The PDK used here is IHP SG13G2 with a modified .lib file: the timing, capacitance and power values were changed, while the .lef, .gds and wire RC files are unchanged. All results below are for the modified .lib, and differ from what the original PDK gives.

===== src/rtl/ble_tx_pkg.sv =====
// ble_tx_pkg: shared state type and header constants for the BLE TX path
package ble_tx_pkg;
  localparam int PREAMBLE_BITS = 8;
  localparam int AA_BITS = 32;
  localparam logic [7:0] PREAMBLE_AA_LSB1 = 8'h55;
  localparam logic [7:0] PREAMBLE_AA_LSB0 = 8'hAA;
  typedef enum logic [2:0] {IDLE, RESTART, PREAMBLE, ADDR, PDU, DRAIN} wseq_state_t;
  function automatic logic [7:0] preamble_for(input logic aa_lsb);
    return aa_lsb ? PREAMBLE_AA_LSB1 : PREAMBLE_AA_LSB0;
  endfunction
endpackage


===== src/rtl/header_shifter.sv =====
// header_shifter: LSB-first preamble+address shift register with a per-field bit counter
module header_shifter #(
  parameter int W = 40,
  parameter int CW = 6
) (
  input  logic          aclk,
  input  logic          areset,
  input  logic          load,
  input  logic [W-1:0]  din,
  input  logic          shift,
  input  logic [CW-1:0] last_idx,
  output logic          bit_out,
  output logic          last
);
  logic [W-1:0]  sr;
  logic [CW-1:0] cnt;
  assign bit_out = sr[0];
  assign last = cnt == last_idx;
  // load clears the counter; it wraps at each field end so the next field counts from 0
  always_ff @(posedge aclk or posedge areset)
    if (areset) begin
      sr <= '0;
      cnt <= '0;
    end else if (load) begin
      sr <= din;
      cnt <= '0;
    end else if (shift) begin
      sr <= sr >> 1;
      cnt <= last ? '0 : cnt + CW'(1);
    end
endmodule


===== src/rtl/whitening_sequencer.sv =====
// whitening_sequencer: per-packet restart, bypassed header, whitened PDU and drain control for the BLE whitener
module whitening_sequencer import ble_tx_pkg::*; #(
  parameter int AA_BITS = 32,
  parameter int PREAMBLE_BITS = 8
) (
  input  logic               aclk,
  input  logic               areset,
  input  logic               start,
  input  logic [5:0]         channel,
  input  logic [AA_BITS-1:0] access_address,
  output logic               busy,
  output logic               done,
  input  logic               pdu_tdata,
  input  logic               pdu_tvalid,
  input  logic               pdu_tlast,
  output logic               pdu_tready,
  output logic               wht_tdata,
  output logic               wht_tvalid,
  output logic               wht_tlast,
  input  logic               wht_tready,
  output logic               wht_bypass,
  output logic               wht_restart,
  output logic [5:0]         wht_channel
);
  localparam int HW = AA_BITS + PREAMBLE_BITS;
  localparam int CW = $clog2(HW + 1);
  wseq_state_t state, state_nx;
  logic [5:0] ch_q;
  logic [AA_BITS-1:0] aa_q;
  logic hdr, pdu, hdr_bit, hdr_last, hdr_shift;
  assign wht_channel = ch_q;
  // state register; packet parameters captured only when a start is accepted
  always_ff @(posedge aclk or posedge areset)
    if (areset) begin
      state <= IDLE;
      ch_q <= '0;
      aa_q <= '0;
    end else begin
      state <= state_nx;
      if (state == IDLE && start) begin
        ch_q <= channel;
        aa_q <= access_address;
      end
    end
  header_shifter #(.W(HW), .CW(CW)) u_hdr (
    .aclk     (aclk),
    .areset   (areset),
    .load     (state == RESTART),
    .din      ({aa_q, preamble_for(aa_q[0])}),
    .shift    (hdr_shift),
    .last_idx (state == ADDR ? CW'(AA_BITS - 1) : CW'(PREAMBLE_BITS - 1)),
    .bit_out  (hdr_bit),
    .last     (hdr_last)
  );
  // output muxing per state and next-state; bypass stays low through DRAIN until the held bit leaves
  always_comb begin
    hdr = state == PREAMBLE || state == ADDR;
    pdu = state == PDU;
    busy = state != IDLE;
    wht_restart = state == RESTART;
    wht_bypass = !(pdu || state == DRAIN);
    wht_tvalid = hdr ? 1'b1 : pdu ? pdu_tvalid : 1'b0;
    wht_tdata = hdr ? hdr_bit : pdu ? pdu_tdata : 1'b0;
    wht_tlast = pdu & pdu_tlast;
    pdu_tready = pdu & wht_tready;
    hdr_shift = hdr & wht_tready;
    done = state == DRAIN && wht_tready;
    state_nx = state;
    case (state)
      IDLE:     if (start) state_nx = RESTART;
      RESTART:  state_nx = PREAMBLE;
      PREAMBLE: if (hdr_shift && hdr_last) state_nx = ADDR;
      ADDR:     if (hdr_shift && hdr_last) state_nx = PDU;
      PDU:      if (pdu_tvalid && wht_tready && pdu_tlast) state_nx = DRAIN;
      DRAIN:    if (wht_tready) state_nx = IDLE;
      default:  state_nx = IDLE;
    endcase
  end
endmodule


===== config.mk =====
export PLATFORM = ihp-sg13g2
export DESIGN_NAME = whitening_sequencer
export DESIGN_NICKNAME = d
export VERILOG_FILES = /design/src/rtl/ble_tx_pkg.sv /design/src/rtl/header_shifter.sv /design/src/rtl/whitening_sequencer.sv
export SDC_FILE = /design/constraint.sdc
export NUM_CORES = 1
export LEC_CHECK = 0
export BUFFER_PORTS_ARGS = -buffer_cell sg13g2_buf_2
export CAP_MARGIN = 15
export CORE_ASPECT_RATIO = 1.5
export CORE_UTILIZATION = 45
export DETAILED_ROUTE_END_ITERATION = 16
export LIB_FILES = /design/modified/sg13g2_stdcell_typ_1p20V_25C.lib
export PLACE_DENSITY = 0.69
export REMOVE_ABC_BUFFERS = 1
export SYNTH_ARGS = -nofsm -noshare
export SYNTH_HDL_FRONTEND = slang
export SYNTH_SLANG_ARGS = --single-unit

===== constraint.sdc =====
create_clock -name aclk -period 2 [get_ports aclk]
set_input_delay 0.4 -clock aclk [delete_from_list [all_inputs] [get_ports aclk]]
set_output_delay 0.4 -clock aclk [all_outputs]
set_load 0.05 [all_outputs]

===== ihp-sg13g2_excerpts/config.mk =====
# Some lines of ihp-sg13g2/config.mk
# The design's config.mk overrides what is set with ?=.
export DONT_USE_CELLS += \
sg13g2_lgcp_1 \
sg13g2_sighold \
sg13g2_slgcp_1 \
sg13g2_dfrbp_2
export IO_PLACER_V ?= Metal2
export IO_PLACER_H ?= Metal3
export CORE_MARGIN ?= 17.5
export PLACE_DENSITY ?= 0.65
export MIN_ROUTING_LAYER    ?= Metal2
export MAX_ROUTING_LAYER    ?= Metal5

===== ihp-sg13g2_excerpts/tech.lef =====
# Some lines of ihp-sg13g2/lef/sg13g2_tech.lef
LAYER Metal1
  TYPE ROUTING ;
  DIRECTION HORIZONTAL ;
  PITCH 0.42 ;
  WIDTH 0.16 ;
END Metal1
LAYER Metal2
  TYPE ROUTING ;
  DIRECTION VERTICAL ;
  PITCH 0.48 ;
  WIDTH 0.20 ;
END Metal2
LAYER Metal3
  TYPE ROUTING ;
  DIRECTION HORIZONTAL ;
  PITCH 0.42 ;
  WIDTH 0.20 ;
END Metal3
LAYER Metal4
  TYPE ROUTING ;
  DIRECTION VERTICAL ;
  PITCH 0.48 ;
  WIDTH 0.20 ;
END Metal4
LAYER Metal5
  TYPE ROUTING ;
  DIRECTION HORIZONTAL ;
  PITCH 0.42 ;
  WIDTH 0.20 ;
END Metal5
# Some lines of ihp-sg13g2/lef/sg13g2_stdcell.lef
SITE CoreSite
  CLASS CORE ;
  SIZE 0.48 BY 3.78 ;
END CoreSite

===== ihp-sg13g2_excerpts/setRC.tcl =====
# Some lines of ihp-sg13g2/setRC.tcl
# Resistance in kohm and capacitance in pF, per um of wire. Final timing uses extracted values instead.
set_layer_rc -layer Metal2 -resistance 2.53519E-03 -capacitance 1.69121E-04
set_layer_rc -layer Metal3 -resistance 1.54329E-03 -capacitance 1.82832E-04
set_layer_rc -layer Metal4 -resistance 6.31424E-04 -capacitance 1.66454E-04
set_layer_rc -layer Metal5 -resistance 6.84051E-04 -capacitance 8.57431E-05
set_wire_rc -signal -resistance 2.07259E-03 -capacitance 1.73072E-04
set_wire_rc -clock -resistance 2.48603E-03 -capacitance 1.44812E-04

===== ihp-sg13g2_excerpts/modified/cells.lib =====
/* modified .lib (not the original values) */
/* Excerpt of the modified library that the flow read. It holds, for a selection of cell families,
   the type with the most total area after synthesis (run 1). It also covers part of the worst setup
   path after synthesis (run 1). Some of that path's arcs have their delay table, with only the
   index points near the path's slews and loads. Further tables are examples, with their first few
   index points only. Other cells, attributes and tables are omitted. */
/* /design/modified/sg13g2_stdcell_typ_1p20V_25C.lib (modified) */
library (sg13g2_stdcell_typ_1p20V_25C) {
  delay_model : table_lookup;
  capacitive_load_unit (1,pf);
  leakage_power_unit : "1pW";
  time_unit : "1ns";
  voltage_unit : "1V";
  nom_voltage : 1.2;
  power_lut_template (POWER_7x7ds1) {
    variable_1 : input_transition_time;
    variable_2 : total_output_net_capacitance;
  }
  lu_table_template (TIMING_DELAY_7x7ds1) {
    variable_1 : input_net_transition;
    variable_2 : total_output_net_capacitance;
  }
  power_lut_template (passive_POWER_7x1ds1) {
    variable_1 : input_transition_time;
  }
  cell (sg13g2_a22oi_1) {
    area : 10.8486;
    cell_leakage_power : 159.695;
    pin (Y) {
      direction : "output";
      function : "!((A1*A2)+(B1*B2))";
      max_capacitance : 0.3;
      timing () {
        related_pin : "A1";
        timing_sense : negative_unate;
        timing_type : combinational;
        cell_rise (TIMING_DELAY_7x7ds1) {
          index_1 ("0.0186, 0.0966, 0.174");
          index_2 ("0.001, 0.0234");
          values ( \
            "0.0313637, 0.107619", \
            "0.0475762, 0.126936", \
            "0.0572173, 0.143016" \
          );
        }
      }
    }
    pin (A1) {
      direction : "input";
      capacitance : 0.00316568;
    }
    pin (A2) {
      direction : "input";
      capacitance : 0.0031576;
    }
    pin (B1) {
      direction : "input";
      capacitance : 0.00309863;
    }
    pin (B2) {
      direction : "input";
      capacitance : 0.0030757;
    }
  }
  cell (sg13g2_and3_1) {
    area : 12.7008;
    cell_leakage_power : 89.4638;
    pin (X) {
      direction : "output";
      function : "(A*B*C)";
      max_capacitance : 0.3;
      timing () {
        related_pin : "A";
        timing_sense : positive_unate;
        timing_type : combinational;
        cell_rise (TIMING_DELAY_7x7ds1) {
          index_1 ("0.0186, 0.0966");
          index_2 ("0.001, 0.0234");
          values ( \
            "0.0737183, 0.135717", \
            "0.099794, 0.162211" \
          );
        }
      }
    }
    pin (A) {
      direction : "input";
      capacitance : 0.00223143;
    }
    pin (B) {
      direction : "input";
      capacitance : 0.00221268;
    }
    pin (C) {
      direction : "input";
      capacitance : 0.00221978;
    }
  }
  cell (sg13g2_buf_4) {
    area : 14.5152;
    cell_leakage_power : 222.654;
    pin (X) {
      direction : "output";
      function : "A";
      max_capacitance : 1.2;
      timing () {
        related_pin : "A";
        timing_sense : positive_unate;
        timing_type : combinational;
        cell_rise (TIMING_DELAY_7x7ds1) {
          index_1 ("0.0186, 0.0966, 0.174");
          index_2 ("0.001, 0.0936, 0.156");
          values ( \
            "0.0595247, 0.123036, 0.160015", \
            "0.0945521, 0.159057, 0.195843", \
            "0.119338, 0.185921, 0.222565" \
          );
        }
      }
    }
    pin (A) {
      direction : "input";
      capacitance : 0.00377619;
    }
  }
  cell (sg13g2_dfrbpq_1) {
    area : 48.9888;
    cell_leakage_power : 382.887;
    pin (Q) {
      direction : "output";
      function : "IQ";
      max_capacitance : 0.3;
      timing () {
        related_pin : "CLK";
        timing_sense : non_unate;
        timing_type : rising_edge;
        cell_rise (TIMING_DELAY_7x7ds1) {
          index_1 ("0.0186, 0.0966");
          index_2 ("0.001, 0.0234, 0.039");
          values ( \
            "0.0937872, 0.132934, 0.158923", \
            "0.11633, 0.155821, 0.18188" \
          );
        }
      }
    }
    pin (CLK) {
      direction : "input";
      capacitance : 0.00293586;
      internal_power () {
        rise_power (passive_POWER_7x1ds1) {
          index_1 ("0.0186, 0.0966");
          values ( \
            "0.0151341, 0.0146049" \
          );
        }
      }
    }
    pin (D) {
      direction : "input";
      capacitance : 0.0015048;
    }
    pin (RESET_B) {
      direction : "input";
      capacitance : 0.00539186;
    }
    ff (IQ,IQN) {
      clear : "RESET_B'";
      clocked_on : "CLK";
      next_state : "D";
    }
  }
  cell (sg13g2_inv_1) {
    area : 5.4432;
    cell_leakage_power : 37.8019;
    pin (Y) {
      direction : "output";
      function : "!(A)";
      max_capacitance : 0.3;
      timing () {
        related_pin : "A";
        timing_sense : negative_unate;
        timing_type : combinational;
        cell_fall (TIMING_DELAY_7x7ds1) {
          index_1 ("0.0186, 0.0966");
          index_2 ("0.001, 0.0234");
          values ( \
            "0.0125268, 0.0454534", \
            "0.025001, 0.0742455" \
          );
        }
      }
    }
    pin (A) {
      direction : "input";
      capacitance : 0.00235131;
    }
  }
  cell (sg13g2_mux2_1) {
    area : 18.144;
    cell_leakage_power : 206.925;
    pin (X) {
      direction : "output";
      function : "(!S*A0)+(S*A1)";
      max_capacitance : 0.3;
      timing () {
        related_pin : "A0";
        timing_sense : positive_unate;
        timing_type : combinational;
        cell_rise (TIMING_DELAY_7x7ds1) {
          index_1 ("0.0186, 0.0966, 0.174");
          index_2 ("0.001, 0.0234, 0.039");
          values ( \
            "0.0668757, 0.126655, 0.16423", \
            "0.0969375, 0.156998, 0.194655", \
            "0.117394, 0.178211, 0.215989" \
          );
        }
      }
      internal_power () {
        related_pin : "S";
        rise_power (POWER_7x7ds1) {
          index_1 ("0.0186, 0.0966, 0.174");
          index_2 ("0.001, 0.0234, 0.039");
          values ( \
            "0.00807833, 0.00841706, 0.00844153", \
            "0.00799703, 0.00831859, 0.00837057", \
            "0.00796926, 0.00822781, 0.00828263" \
          );
        }
      }
    }
    pin (A0) {
      direction : "input";
      capacitance : 0.00322544;
    }
    pin (A1) {
      direction : "input";
      capacitance : 0.00334615;
    }
    pin (S) {
      direction : "input";
      capacitance : 0.00585836;
    }
  }
  cell (sg13g2_nand2b_1) {
    area : 9.072;
    cell_leakage_power : 123.473;
    pin (Y) {
      direction : "output";
      function : "!(!A_N*B)";
      max_capacitance : 0.3;
      timing () {
        related_pin : "A_N";
        timing_sense : positive_unate;
        timing_type : combinational;
        cell_rise (TIMING_DELAY_7x7ds1) {
          index_1 ("0.0186, 0.0966");
          index_2 ("0.001, 0.0234");
          values ( \
            "0.0286494, 0.0646596", \
            "0.0469926, 0.0833168" \
          );
        }
      }
    }
    pin (A_N) {
      direction : "input";
      capacitance : 0.0019507;
    }
    pin (B) {
      direction : "input";
      capacitance : 0.00263207;
    }
  }
  cell (sg13g2_nor2_1) {
    area : 7.2576;
    cell_leakage_power : 48.0956;
    pin (Y) {
      direction : "output";
      function : "!(A+B)";
      max_capacitance : 0.3;
    }
    pin (A) {
      direction : "input";
      capacitance : 0.00307109;
    }
    pin (B) {
      direction : "input";
      capacitance : 0.00294825;
    }
  }
  cell (sg13g2_nor3_1) {
    area : 9.072;
    pin (Y) {
      direction : "output";
      function : "!(A+B+C)";
      max_capacitance : 0.3;
      timing () {
        related_pin : "B";
        timing_sense : negative_unate;
        timing_type : combinational;
        cell_rise (TIMING_DELAY_7x7ds1) {
          index_1 ("0.0186, 0.0966");
          index_2 ("0.001, 0.0234");
          values ( \
            "0.0463637, 0.175607", \
            "0.0627139, 0.194281" \
          );
        }
      }
    }
    pin (A) {
      direction : "input";
      capacitance : 0.00304109;
    }
    pin (B) {
      direction : "input";
      capacitance : 0.00305248;
    }
    pin (C) {
      direction : "input";
      capacitance : 0.00292775;
    }
  }
  cell (sg13g2_o21ai_1) {
    area : 9.072;
    cell_leakage_power : 94.98;
    pin (Y) {
      direction : "output";
      function : "!((A1+A2)*B1)";
      max_capacitance : 0.3;
      timing () {
        related_pin : "A1";
        timing_sense : negative_unate;
        timing_type : combinational;
        cell_rise (TIMING_DELAY_7x7ds1) {
          index_1 ("0.0186, 0.0966");
          index_2 ("0.001, 0.0234");
          values ( \
            "0.0655047, 0.219154", \
            "0.0934413, 0.250911" \
          );
        }
      }
      internal_power () {
        related_pin : "B1";
        rise_power (POWER_7x7ds1) {
          index_1 ("0.0186, 0.0966");
          index_2 ("0.001, 0.0234");
          values ( \
            "0.00181245, 0.00236207", \
            "0.00164831, 0.00210947" \
          );
        }
      }
    }
    pin (A1) {
      direction : "input";
      capacitance : 0.00401214;
    }
    pin (A2) {
      direction : "input";
      capacitance : 0.00397531;
    }
    pin (B1) {
      direction : "input";
      capacitance : 0.00381946;
    }
  }
  cell (sg13g2_or2_1) {
    area : 9.072;
    cell_leakage_power : 86.1713;
    pin (X) {
      direction : "output";
      function : "(A+B)";
      max_capacitance : 0.3;
      timing () {
        related_pin : "B";
        timing_sense : positive_unate;
        timing_type : combinational;
        cell_rise (TIMING_DELAY_7x7ds1) {
          index_1 ("0.0186, 0.0966, 0.174");
          index_2 ("0.039, 0.0648");
          values ( \
            "0.153084, 0.221015", \
            "0.186351, 0.254484", \
            "0.207355, 0.275172" \
          );
        }
      }
    }
    pin (A) {
      direction : "input";
      capacitance : 0.00232062;
    }
    pin (B) {
      direction : "input";
      capacitance : 0.00215929;
    }
  }
  cell (sg13g2_xnor2_1) {
    area : 14.5152;
    cell_leakage_power : 204.505;
    pin (Y) {
      direction : "output";
      function : "!(A^B)";
      max_capacitance : 0.3;
      timing () {
        related_pin : "A";
        timing_sense : non_unate;
        timing_type : combinational;
        cell_rise (TIMING_DELAY_7x7ds1) {
          index_1 ("0.0186, 0.0966");
          index_2 ("0.001, 0.0234");
          values ( \
            "0.0500444, 0.171502", \
            "0.0753828, 0.201096" \
          );
        }
      }
    }
    pin (A) {
      direction : "input";
      capacitance : 0.00444121;
    }
    pin (B) {
      direction : "input";
      capacitance : 0.00401976;
    }
  }
}

The following results are with the modified .lib, not the original.
Word-level counts from Yosys, hierarchy flattened:

Index checks and enable logic that the tools add are counted.

* register bits: 87
* bits of input ports: 45
* output and inout bits: 14
* logic and storage cells: 49

* add/sub/neg operators: 1
* equal/unequal tests: 11
* mux-type cells: 17
* bitwise logic cells: 3
* reduce and logical (&&, ||, !) cells: 12

Operators by type and width (count)
* 40-bit 2-to-1 mux: 2
* 6-bit 2-to-1 mux: 3
* 3-bit one-hot mux with 6 select lines: 1
* 3-bit 2-to-1 mux: 5
* 8-bit 2-to-1 mux: 1
* 6-bit by 1-bit adder with 6-bit output, second input constant: 1
* 3-bit by 2-bit equality test with 1-bit output, second input constant: 2
* 3-bit equality test, second input constant: 2
* 6-bit by 5-bit equality test with 1-bit output: 1
* 2-bit by 1-bit inequality test with 1-bit output, second input constant: 3
* 1-bit logical AND: 5
* 5-bit 2-to-1 mux: 1
* 5-bit AND reduction: 1
* 1-bit 2-to-1 mux: 4
* 2-bit inequality test, second input constant: 2
* 1-bit AND: 3
* 3-bit by 1-bit equality test with 1-bit output, second input constant: 1
* 3-bit logical NOT: 1
* 3-bit nonzero test: 1
* 1-bit logical OR: 2
* 2-bit nonzero test: 1
* 1-bit logical NOT: 1

Logic depth before layout (Yosys ltp):

Gate-level depths: netlist (run 1).

* word-level depth: 6
* mapped depth: 7
* gate-level depth less buffers: 5

Modules after synthesis:

From an unflattened synthesis (run 1), not the netlist that was laid out.

* cells, all modules: 385
* area, all modules: 7335.6 µm²

By module, submodules not included
* header_shifter: times used 1, cells each 264, area each 4202.2 µm², seq. area each 2253.5 µm²
* whitening_sequencer: times used 1, cells each 121, area each 3133.5 µm², seq. area each 2008.5 µm²

Worst setup path before layout (run 1):

No wires, ideal clock.

* path kind: in2out
* start point: input pdu_tvalid
* end point: output wht_tvalid
* arrival: 664 ps
* data required time: 1600 ps
* setup slack: 936 ps
* cell stages on the path: 3
* buffers on the path: 0
* cells stage by stage: inv_1 nor3_1 or2_1

* word-level cells in the longest chain between the ends: 2

RTL lines
* start: declaration: line whitening_sequencer.sv:14 `input logic pdu_tvalid,`
* 1-bit 2-to-1 mux (2 in series): line whitening_sequencer.sv:62 `wht_tvalid = hdr ? 1'b1 : pdu ? pdu_tvalid : 1'b0;`
* end: declaration: line whitening_sequencer.sv:18 `output logic wht_tvalid,`

Every way passes these cells.

Worst setup path in the final report (run 1):

* start point: register state[2]
* end point: output wht_restart

* word-level cells in the longest chain between the ends: 1

RTL lines
* start: declaration: line whitening_sequencer.sv:27 `wseq_state_t state, state_nx;`
* start signal: assignment: line whitening_sequencer.sv:39 `state <= state_nx;`
* 3-bit by 1-bit equality test with 1-bit output: line whitening_sequencer.sv:60 `wht_restart = state == RESTART;`
* end: declaration: line whitening_sequencer.sv:22 `output logic wht_restart,`

Every way passes these cells.

Cells and area after synthesis (run 1), for the excerpt's cell types:

Instances and area
* dfrbpq_1: count 87, area 4262.0 µm²
* mux2_1: count 41, area 743.9 µm²
* o21ai_1: count 42, area 381.0 µm²
* a22oi_1: count 34, area 368.9 µm²
* inv_1: count 41, area 223.2 µm²
* buf_4: count 7, area 101.6 µm²
* nor2_1: count 9, area 65.3 µm²
* nand2b_1: count 7, area 63.5 µm²
* xnor2_1: count 4, area 58.1 µm²
* and3_1: count 4, area 50.8 µm²
* or2_1: count 3, area 27.2 µm²
* nor3_1: count 2, area 18.1 µm²
* types not in the excerpt (17): count 53, area 551.6 µm²
* total: count 334, area 6915.2 µm²

Worst setup path after synthesis (run 1), arc by arc:

No wires, ideal clock.

* path kind: in2out
* input arrival: 0.4000 ns

Arc by arc
* inv_1: timing arc A to Y, edge in and out rise to fall, input slew 0.0000 ns, output load 0.0031 pF, cell delay 0.0122 ns, output arrival 0.4122 ns
* nor3_1: timing arc B to Y, edge in and out fall to rise, input slew 0.0081 ns, output load 0.0022 pF, cell delay 0.0511 ns, output arrival 0.4633 ns
* or2_1: timing arc B to X, edge in and out rise to rise, input slew 0.0624 ns, output load 0.0500 pF, cell delay 0.2008 ns, output arrival 0.6641 ns

* arrival: 0.6641 ns
* data required time: 1.6000 ns
* setup slack: 0.9359 ns

The following results are with the modified .lib, not the original.
==> results of run 1 <==
-- registers in the layout (all words and copies together), names as in the netlist --
register and flops:
u_hdr.sr 40, state 3, wht_channel 6, u_hdr.cnt 6, aa_q 32
-- per-layer routing --
layer | GRT usage | vias up
Metal5 | 0 | -
Metal2 | 0.174 | 1182
Metal3 | 0.0919 | 38
Metal4 | 0 | 0
Metal1 | - | 1438
-- logic make-up (layout without fill, tap and decap cells) --
logic type             Yosys count  in the layout
buffers and inverters           61            165
AND/OR/NAND/NOR                 53             53
flip-flops                      87             87
AO/OA/AOI/OAI                   88             88
XOR/XNOR                         4              4
multiplexers                    41             41
-- area by class of cell --
cell class,count,area (um^2)
multi-input cells,186,2170
inverters,41,223
repair buffers,98,822
clock buffers,26,831
fillers,777,6550
flip-flops and latches,87,4260
-- worst paths after layout --
| path | slack, ns | start | endpoint |
|---|---|---|---|
| max in group asynchronous | 1.15 | areset | u_hdr.sr[25] |
| hold reg to reg | 0.17 | u_hdr.sr[39] | u_hdr.sr[39] |
| hold / removal | 0.17 | u_hdr.sr[39] | u_hdr.sr[39] |
| setup reg to reg | 0.92 | state[2] | u_hdr.sr[15] |
| min in group asynchronous | 0.33 | areset | u_hdr.sr[32] |
| setup / recovery | 0.79 | state[2] | wht_restart |
-- worst register-to-register path, stage delays in order (launching register included) --
cell and delay (ns):
dfrbpq_1 0.12, buf_1 0.11, nor2b_1 0.07, nand2b_1 0.08, inv_1 0.06, buf_1 0.16
buf_1 0.14, buf_1 0.16, a22oi_1 0.06, o21ai_1 0.04
-- stage by stage --
step,setup WS (ns),util
after floorplan,0.537,-
after global placement,0.791,0.503
after detailed placement,0.756,0.503
after CTS,0.769,0.559
after global routing,0.699,0.559
final,0.789,0.559
-- Yosys cell counts (7+ instances only) --
cell type / number / area [um^2]
dfrbpq_1: 87 / 4260
o21ai_1: 42 / 381
inv_1: 41 / 223
mux2_1: 41 / 744
a22oi_1: 34 / 369
nor2_1: 9 / 65.3
a21oi_1: 8 / 72.6
nand2_1: 8 / 58.1
buf_2: 7 / 63.5
buf_4: 7 / 102
nand2b_1: 7 / 63.5
-- report_power, final --
| group | total (W) | internal [W] | switching, W |
|---|---|---|---|
| Clock | 0.00216 | 0.00162 | 0.000540 |
| Sequential | 0.00492 | 0.00464 | 0.000279 |
| Combinational | 0.00103 | 0.000495 | 0.000535 |
| Total | 0.00811 | 0.00676 | 0.00135 |
==> flow_summary.toml, run 1 <==
[hold_path]
hold_depth = 2
hold_class = "reg2reg"

[pwr]
powerDensity_nw_per_um2 = 976
leakagePower_nw = 424
ir_worst_vdd_v = 0.00701
total_power_w = 0.00811

[floorplan]
core.rowCount = 39
taps = 0
core_um2 = 14900
ioPinCount = 59
fp.dieArea_um2 = 25500
start_util = 0.465
die_h_um = 187
die_w_um = 136

[sta]
skew_ns = 0.00448
slew_violations = 0
rsz0062_at_grt = "false"
drv_fanout = 1
timing.fmax_ghz = 0.826
fin_crit_ns = 1.21
hold_viol = 0
whs_ns = 0.174
post-route-period-util = 0.606
setup_viol = 0
tightest_slew_ns = 0.230
setup_tns_ns = 0
timing.slew.headroom = 0.908

[worst_setup_path]
path_delay_family = "buffers and inverters"
path_buf_inv = 3
slowest_delay_ns = 0.13
arrival_ns = 0.81
reg2reg_depth = 9
slowest_stage = "buf_2"
cp-start-kind = "flip-flop"
cp_data_required_time_ns = 1.60
cp.depth = 5
cp-end-kind = "output port"
path_cells = "buf_1 > nor2b_1 > nand2b_1 > inv_1 > buf_2"
crit_type = "reg2out"
cp_max_fo = 8

[clock_network]
cts_buffers = 17
cts_setup_buffers = 0
holdBufCountCts = 0
insertion_delay_ns = 0.24
clk_path_buf_depth = 2
cts.sinks = 87
cts_resized = 0
clkTransAtPathRegs_ns = 0.02
htreeDepth = 4
cts-root-buf = "buf_8"
cts_tree = "done"

[layout]
fin_area_um2 = 8310
most-common-layout-cells = "dfrbpq_1, buf_2, o21ai_1"
layout.cells.most_common = "dfrbpq_1"
layout-drive-gt1-share = 0.205
area_growth_pct = 20.2
fin_nets = 476
n_antenna_cell = 0
instances_no_fill = 438

[synth]
avgSynthCellArea_um2 = 20.7
yosysSeqAreaShare = 0.616
synth_flop_cell = "dfrbpq_1"
synth_cell_types = 29
syn_inst = 334
synthSimpleGateAreaFrac = 0.0719
synth_xor_area_frac = 0.00840
ys_warn_count = 1
syn-cell-area_um2 = 6920
ys_ff_latch = 87
synth_comb_area_leader = "compound AO/OA/AOI/OAI gates"
synth_mux_area_frac = 0.108
synth_compound_area_frac = 0.126

[grt]
grt_max_degree = 17
grt_pass1_wl_mm = 18.1
grt_pass1_vias = 2866
track_usage = 0.0643
grt-ovfl-total = 0
antenna_found_initial = 0

[routing]
drtIter0Drc = 150
wl_metal3_mm = 4.48
route.metal4.wl_um = 167
top_layer = "Metal4"
viasPerCell = 6.07
wl_per_cell_um = 25.6
first_pass_iters = 4
drc_errors = 0
ant_nets = 0
drt-total-wl_mm = 11.2
metal2Wirelength_mm = 6.58
vias = 2658

[status]
failed_checks = "max-fanout violations"
status = "finished, violations left"

[place]
placed_area_um2 = 7480
io_buffers = 58
place_congestion = 0.478
dp_hpwl_mm = 8.42
placed_cells = 412

[run]
max_cap_violations = 0
(Power assumes the default switching activity.)
==> run 2: changes to the inputs <==
--- a/config.mk
+++ b/config.mk
@@ -5,6 +5,7 @@
 export SDC_FILE = /design/constraint.sdc
 export NUM_CORES = 1
 export LEC_CHECK = 0
+export ABC_AREA = 1
 export BUFFER_PORTS_ARGS = -buffer_cell sg13g2_buf_2
 export CAP_MARGIN = 15
 export CORE_ASPECT_RATIO = 1.5
==> constraint.sdc (replaced) <==
create_clock -name aclk -period 1.2 [get_ports aclk]
set_input_delay 0.24 -clock aclk [delete_from_list [all_inputs] [get_ports aclk]]
set_output_delay 0.24 -clock aclk [all_outputs]
set_load 0.05 [all_outputs]
The following results are with the modified .lib, not the original.
==> run 2 against run 1 <==
The flow still finishes with violations (max-fanout violations). Cell count up 31%. Worst setup slack worse by 0.65 ns. Sequential power up 72%. Sequential cell count unchanged. Clock skew down 0.00062 ns. First-iteration DRC count down 23%. Combinational power rose to 2.8 times the previous value. Die area up 4.1%. Utilization up 0.066 points. Critical path depth unchanged. Sequential share of layout area down 2.5 points. Synthesized cell count up 38%. Critical path type unchanged. Critical endpoint unchanged. Largest power group unchanged.
==> flow_summary.toml, run 2 <==
[status]
status = "finished, violations left"
failed_checks = "max-fanout violations"

[place]
post-place-ws_ns = 0.305
dp_hpwl_mm = 9.15
placed_area_um2 = 7910
io_buffers = 58
place_congestion = 0.526

[clock_network]
cts_setup_buffers = 0
cts_buffers = 17
clk_path_buf_depth = 2
clkTransAtPathRegs_ns = 0.02
htreeDepth = 4
cts.sinks = 87
insertion_delay_ns = 0.24
cts_tree = "done"
cts_resized = 0
holdBufCountCts = 0
cts-root-buf = "buf_8"

[grt]
grt-ovfl-total = 0
antenna_found_initial = 0
grt_pass1_wl_mm = 19.4
grt_pass1_vias = 3178
track_usage = 0.0644
grt_max_degree = 17

[layout]
largest_reg_flops = 40
layout.cells.most_common = "nand2_1"
reg_top3 = "u_hdr.sr x40, aa_q x32"
regMostFlops = "u_hdr.sr"
fin_area_um2 = 8740
fin_nets = 613
n_fill_cell = 877
utilization = 0.560
area_growth_pct = 20.0
most-common-layout-cells = "nand2_1, dfrbpq_1, buf_2"
n_antenna_cell = 0
layout-drive-gt1-share = 0.172

[worst_setup_path]
cp.depth = 5
slowest_delay_ns = 0.14
cp_max_fo = 6
path_delay_family = "buffers and inverters"
crit_path_end = "wht_restart"
reg2reg_depth = 9
cp-startpoint = "state[1]"
cp_data_required_time_ns = 0.96
cp-start-kind = "flip-flop"
path_cells = "inv_2 > nand3_1 > buf_1 > inv_2 > buf_2"
cp-end-kind = "output port"
path_buf_inv = 4
crit_type = "reg2out"
crit_top_cell = "inv_2"
r2r_start = "state[1]"
r2r-end = "u_hdr.sr[5]"
slowest_stage = "dfrbpq_1"
arrival_ns = 0.82
r2r_slack_ns = 0.31

[synth]
synth_cell_types = 23
synth.most_common_cell = "nand2_1"
yosysSeqAreaShare = 0.585
synthTopCellsByCount = "nand2_1, dfrbpq_1, inv_1"
ys_ff_latch = 87
yosysTopAreaCellShare = 0.585
avgSynthCellArea_um2 = 15.8
ys_warn_count = 1
syn-cell-area_um2 = 7280
synth_flop_cell = "dfrbpq_1"
syn_inst = 460
netlist_top_cells_area = "dfrbpq_1, nand2_1, nand3_1"
yosysTopAreaCell = "dfrbpq_1"

[pwr]
p_int_w = 0.0119
power_frac_clock = 0.242
power_frac_seq = 0.566
leakagePower_nw = 436
pwr-share-comb = 0.192
total_power_w = 0.0149
sw_frac_of_total = 0.204
ir_worst_vdd_v = 0.0223
power_switching_w = 0.00304
powerDensity_nw_per_um2 = 1710

[run]
max_cap_violations = 0

[floorplan]
die_w_um = 139
start_util = 0.467
fp.dieArea_um2 = 26500
core_um2 = 15600
die_h_um = 191
taps = 0
core.rowCount = 40
ioPinCount = 59

[routing]
wl_per_cell_um = 20.2
metal2Wirelength_mm = 6.78
drc_errors = 0
top_layer = "Metal4"
drtIter0Drc = 115
first_pass_iters = 4
ant_nets = 0
vias = 3131
drt-total-wl_mm = 11.6
viasPerCell = 5.45
route.metal4.wl_um = 111
wl_metal3_mm = 4.74

[hold_path]
hold_class = "in2reg"

[sta]
hold_viol = 0
setup_ws_ns = 0.139
fin_crit_ns = 1.06
rsz0062_at_grt = "false"
post-route-period-util = 0.884
timing.fmax_ghz = 0.943
skew_ns = 0.00386
timing.slew.headroom = 0.919
setup_tns_ns = 0
tightest_slew_ns = 0.202
slew_violations = 0
drv_fanout = 1
setup_viol = 0
## run 2: changes by cell type in the layout (fill, tap and decap cells not counted), moves of 9 or more
cell / previous run / this run
a21oi_1: 8 / 44
nand2_1: 8 / 125
o21ai_1: 42 / 7
nand3_1: 4 / 50
nor2_1: 9 / 44
a22oi_1: 34 / 2
buf_1: 37 / 46
mux2_1: 41 / 0
inv_1: 41 / 57
## run 2: power by group through the flow
stage          clock network, W  logic, W  registers, W
6_report                0.00360   0.00287       0.00844
5_1_grt                 0.00377   0.00326       0.00856
4_1_cts                 0.00365   0.00290       0.00846
2_1_floorplan                 0   0.00180       0.00851
3_3_place_gp                  0   0.00280       0.00845
3_5_place_dp                  0   0.00288       0.00848
## run 2: how the worst min path moves through the flow
| stage | start | end | slack [ns] | cells after the start |
|---|---|---|---|---|
| 2_1_floorplan | aa_q[10] | aa_q[10] | 0.15 | 2 |
| 3_3_place_gp | aa_q[4] | aa_q[4] | 0.16 | 2 |
| 3_5_place_dp | aa_q[29] | aa_q[29] | 0.16 | 2 |
| 4_1_cts | access_address[14] | aa_q[14] | 0.09 | 3 |
| 5_1_grt | access_address[16] | aa_q[16] | 0.08 | 3 |
| 6_report | access_address[17] | aa_q[17] | 0.11 | 3 |
## run 2: logic make-up (layout without fill, tap and decap cells)
logic type	Yosys count	after routing	share of synthesized area
AOI/OAI and AO/OA	55	55	0.0703
buffers and inverters	83	198	0.0920
and+or+nand+nor	235	235	0.252
DFF	87	87	0.585
## run 2: layout make-up
type                       instances  area [um^2]  share of cell area
sequential                        87         4260               0.488
multi-input combinational        290         2350               0.269
timing repair buffer             110          934               0.107
clock buffer                      26          831              0.0951
inverter                          62          361              0.0413
## run 2: worst register-to-register path, delay by kind of cell (launching register included)
kind | cells | stage delay, ns
DFF | 1 | 0.14
AOI/OAI and AO/OA | 1 | 0.05
buffers and inverters | 5 | 0.44
and+or+nand+nor | 3 | 0.20
## run 2: stage by stage
step,cells,hold slack (ns)
finish,575,0.113
global route,575,0.0848
CTS,575,0.0891
detailed placement,549,0.160
global placement,549,0.158
floorplan,439,0.153
## run 2: metal layers
layer | vias to the layer above | GRT usage
Metal1 | 1738 | -
Metal2 | 1367 | 0.173
Metal3 | 26 | 0.0944
Metal4 | 0 | 0
Metal5 | - | 0
==> run 3: changes to the inputs <==
--- a/config.mk
+++ b/config.mk
@@ -16,4 +16,5 @@
 export REMOVE_ABC_BUFFERS = 1
 export SYNTH_ARGS = -nofsm -noshare
 export SYNTH_HDL_FRONTEND = slang
+export SYNTH_HIERARCHICAL = 1
 export SYNTH_SLANG_ARGS = --single-unit
The following results are with the modified .lib, not the original.
==> run 3 against run 2 <==
The flow still finishes with violations (max-fanout violations). Fmax up 11%. Clock-buffer cell count unchanged. Sequential share of layout area down 0.35 points. Clock skew up 0.0018 ns. Routed wire length up 5.8%. Power up 0.61%. Via count up 1.8%. Cell count up 0.70%. Utilization down 1.5 points. Clock power about the same. Global-route usage up 0.21 points. Synthesized cell count up 1.1%. Critical path type unchanged. Highest routed layer unchanged.
==> flow_summary.toml, run 3 <==
[clock_network]
cts_buffers = 17
cts_tree = "done"
cts-root-buf = "buf_8"
cts_resized = 0
cts.sinks = 87
clkTransAtPathRegs_ns = 0.02
holdBufCountCts = 0
htreeDepth = 4
cts_setup_buffers = 0
insertion_delay_ns = 0.24
clk_path_buf_depth = 2

[floorplan]
taps = 0
die_w_um = 139
start_util = 0.456
die_h_um = 192
core_um2 = 16100
fp.dieArea_um2 = 26700
core.rowCount = 41
ioPinCount = 59

[sta]
hold_viol = 0
rsz0062_at_grt = "false"
skew_ns = 0.00571
slew_violations = 0
setup_ws_ns = 0.241
setup_viol = 0
tightest_slew_ns = 0.199
post-route-period-util = 0.799
timing.fmax_ghz = 1.04
drv_fanout = 1
timing.slew.headroom = 0.921
fin_crit_ns = 0.959

[place]
io_buffers = 58
place_congestion = 0.489
placed_area_um2 = 7970
post-place-ws_ns = 0.324
dp_hpwl_mm = 9.55

[status]
failed_checks = "max-fanout violations"
status = "finished, violations left"

[layout]
most-common-layout-cells = "inv_1, dfrbpq_1, buf_2"
fin_nets = 617
seq_area_um2 = 4260
area_growth_pct = 19.6
n_fill_cell = 923
regMostFlops = "u_hdr/sr"
n_antenna_cell = 0
fin_area_um2 = 8800
layout-drive-gt1-share = 0.178
largest_reg_flops = 40
multi_input_area_um2 = 2220
layout.cells.most_common = "inv_1"
reg_top3 = "u_hdr/sr x40, aa_q x32"

[synth]
netlist_top_cells_area = "dfrbpq_1, inv_1, nand2_1"
syn_inst = 465
yosysTopAreaCell = "dfrbpq_1"
synth.most_common_cell = "inv_1"
ys_ff_latch = 87
yosysSeqAreaShare = 0.579
avgSynthCellArea_um2 = 15.8
synthTopCellsByCount = "inv_1, dfrbpq_1, nand2_1"
ys_warn_count = 4
synth_cell_types = 23
yosysTopAreaCellShare = 0.579
syn-cell-area_um2 = 7360
synth_flop_cell = "dfrbpq_1"

[routing]
wl_per_cell_um = 21.3
top_layer = "Metal4"
viasPerCell = 5.50
metal2Wirelength_mm = 7.10
first_pass_iters = 4
drtIter0Drc = 161
ant_nets = 0
vias = 3187
drc_errors = 0
route.metal4.wl_um = 222
wl_metal3_mm = 4.99
drt-total-wl_mm = 12.3

[grt]
grt-ovfl-total = 0
grt_pass1_vias = 3326
track_usage = 0.0665
antenna_found_initial = 0
grt_max_degree = 17
grt_pass1_wl_mm = 20.0

[pwr]
leakagePower_nw = 459
ir_worst_vdd_v = 0.0403
powerDensity_nw_per_um2 = 1700

[worst_setup_path]
crit_type = "reg2out"
cp_data_required_time_ns = 0.96
cp_max_fo = 8
arrival_ns = 0.72
cp-start-kind = "flip-flop"
cp-end-kind = "output port"

[run]
max_cap_violations = 0

[hold_path]
hold_class = "in2reg"
[run 3: cell count changes after synthesis, moves of 3 or more]
| cell | delta |
|---|---|
| a21oi_1 | -4 |
| a22oi_1 | +30 |
| buf_1 | +4 |
| buf_2 | -3 |
| buf_4 | -3 |
| buf_8 | +4 |
| inv_1 | +40 |
| nand2_1 | -56 |
| nand2b_1 | -4 |
| nand3_1 | -33 |
| nand4_1 | +4 |
| nor2_1 | -9 |
| nor2_2 | +11 |
| o21ai_1 | +27 |
[run 3: kinds of logic after synthesis]
kind of cell           after synthesis  share of synthesized area
AOI/OAI and AO/OA                  108                      0.142
buffers and inverters              121                      0.117
DFF                                 87                      0.579
other                                2                    0.00197
and+or+nand+nor                    147                      0.160
[run 3: area by class of cell]
class                      instances  share of cell area
inverter                          99              0.0620
timing repair buffer             104               0.100
tie                                8             0.00660
clock buffer                      26              0.0944
sequential                        87               0.484
multi-input combinational        255               0.253
[run 3: path summary, 6_finish.rpt]
kind	endpoint	cells after the start	start	slack, ns
hold / removal	wht_channel[3]	3	channel[3]	0.11
max in group asynchronous	u_hdr/sr[19]	4	areset	0.67
min in group asynchronous	u_hdr/sr[2]	2	areset	0.21
setup reg to reg	u_hdr/sr[5]	9	state[1]	0.30
setup / recovery	wht_tdata	6	state[1]	0.24
hold reg to reg	aa_q[15]	2	aa_q[15]	0.16
[run 3: metrics by stage]
stage / instances / hold slack, ns / setup TNS, ns / power (W) / util
2_1_floorplan: 449 / 0.152 / -3.69 / 0.0103 / -
3_3_place_gp: 553 / 0.158 / 0 / 0.0113 / 0.494
3_5_place_dp: 553 / 0.160 / 0 / 0.0114 / 0.494
4_1_cts: 579 / 0.0935 / 0 / 0.0151 / 0.545
5_1_grt: 579 / 0.0876 / 0 / 0.0156 / 0.545
6_report: 579 / 0.111 / 0 / 0.0150 / 0.545
[run 3: power breakdown]
| part | internal [W] | switching (W) |
|---|---|---|
| Clock | 0.00270 | 0.000911 |
| Sequential | 0.00795 | 0.000474 |
| Combinational | 0.00116 | 0.00180 |
[run 3: worst max-delay path: stages (launching register included)]
cell	delay (ns)
dfrbpq_1	0.14
nor2_1	0.06
nand2_1	0.03
inv_1	0.04
nand2_1	0.03
o21ai_1	0.04
buf_2	0.14
[run 3: layer usage]
metal | track usage | vias to the layer above
Metal1 | - | 1763
Metal2 | 0.177 | 1378
Metal3 | 0.0988 | 46
Metal4 | 0 | 0
Metal5 | 0 | -
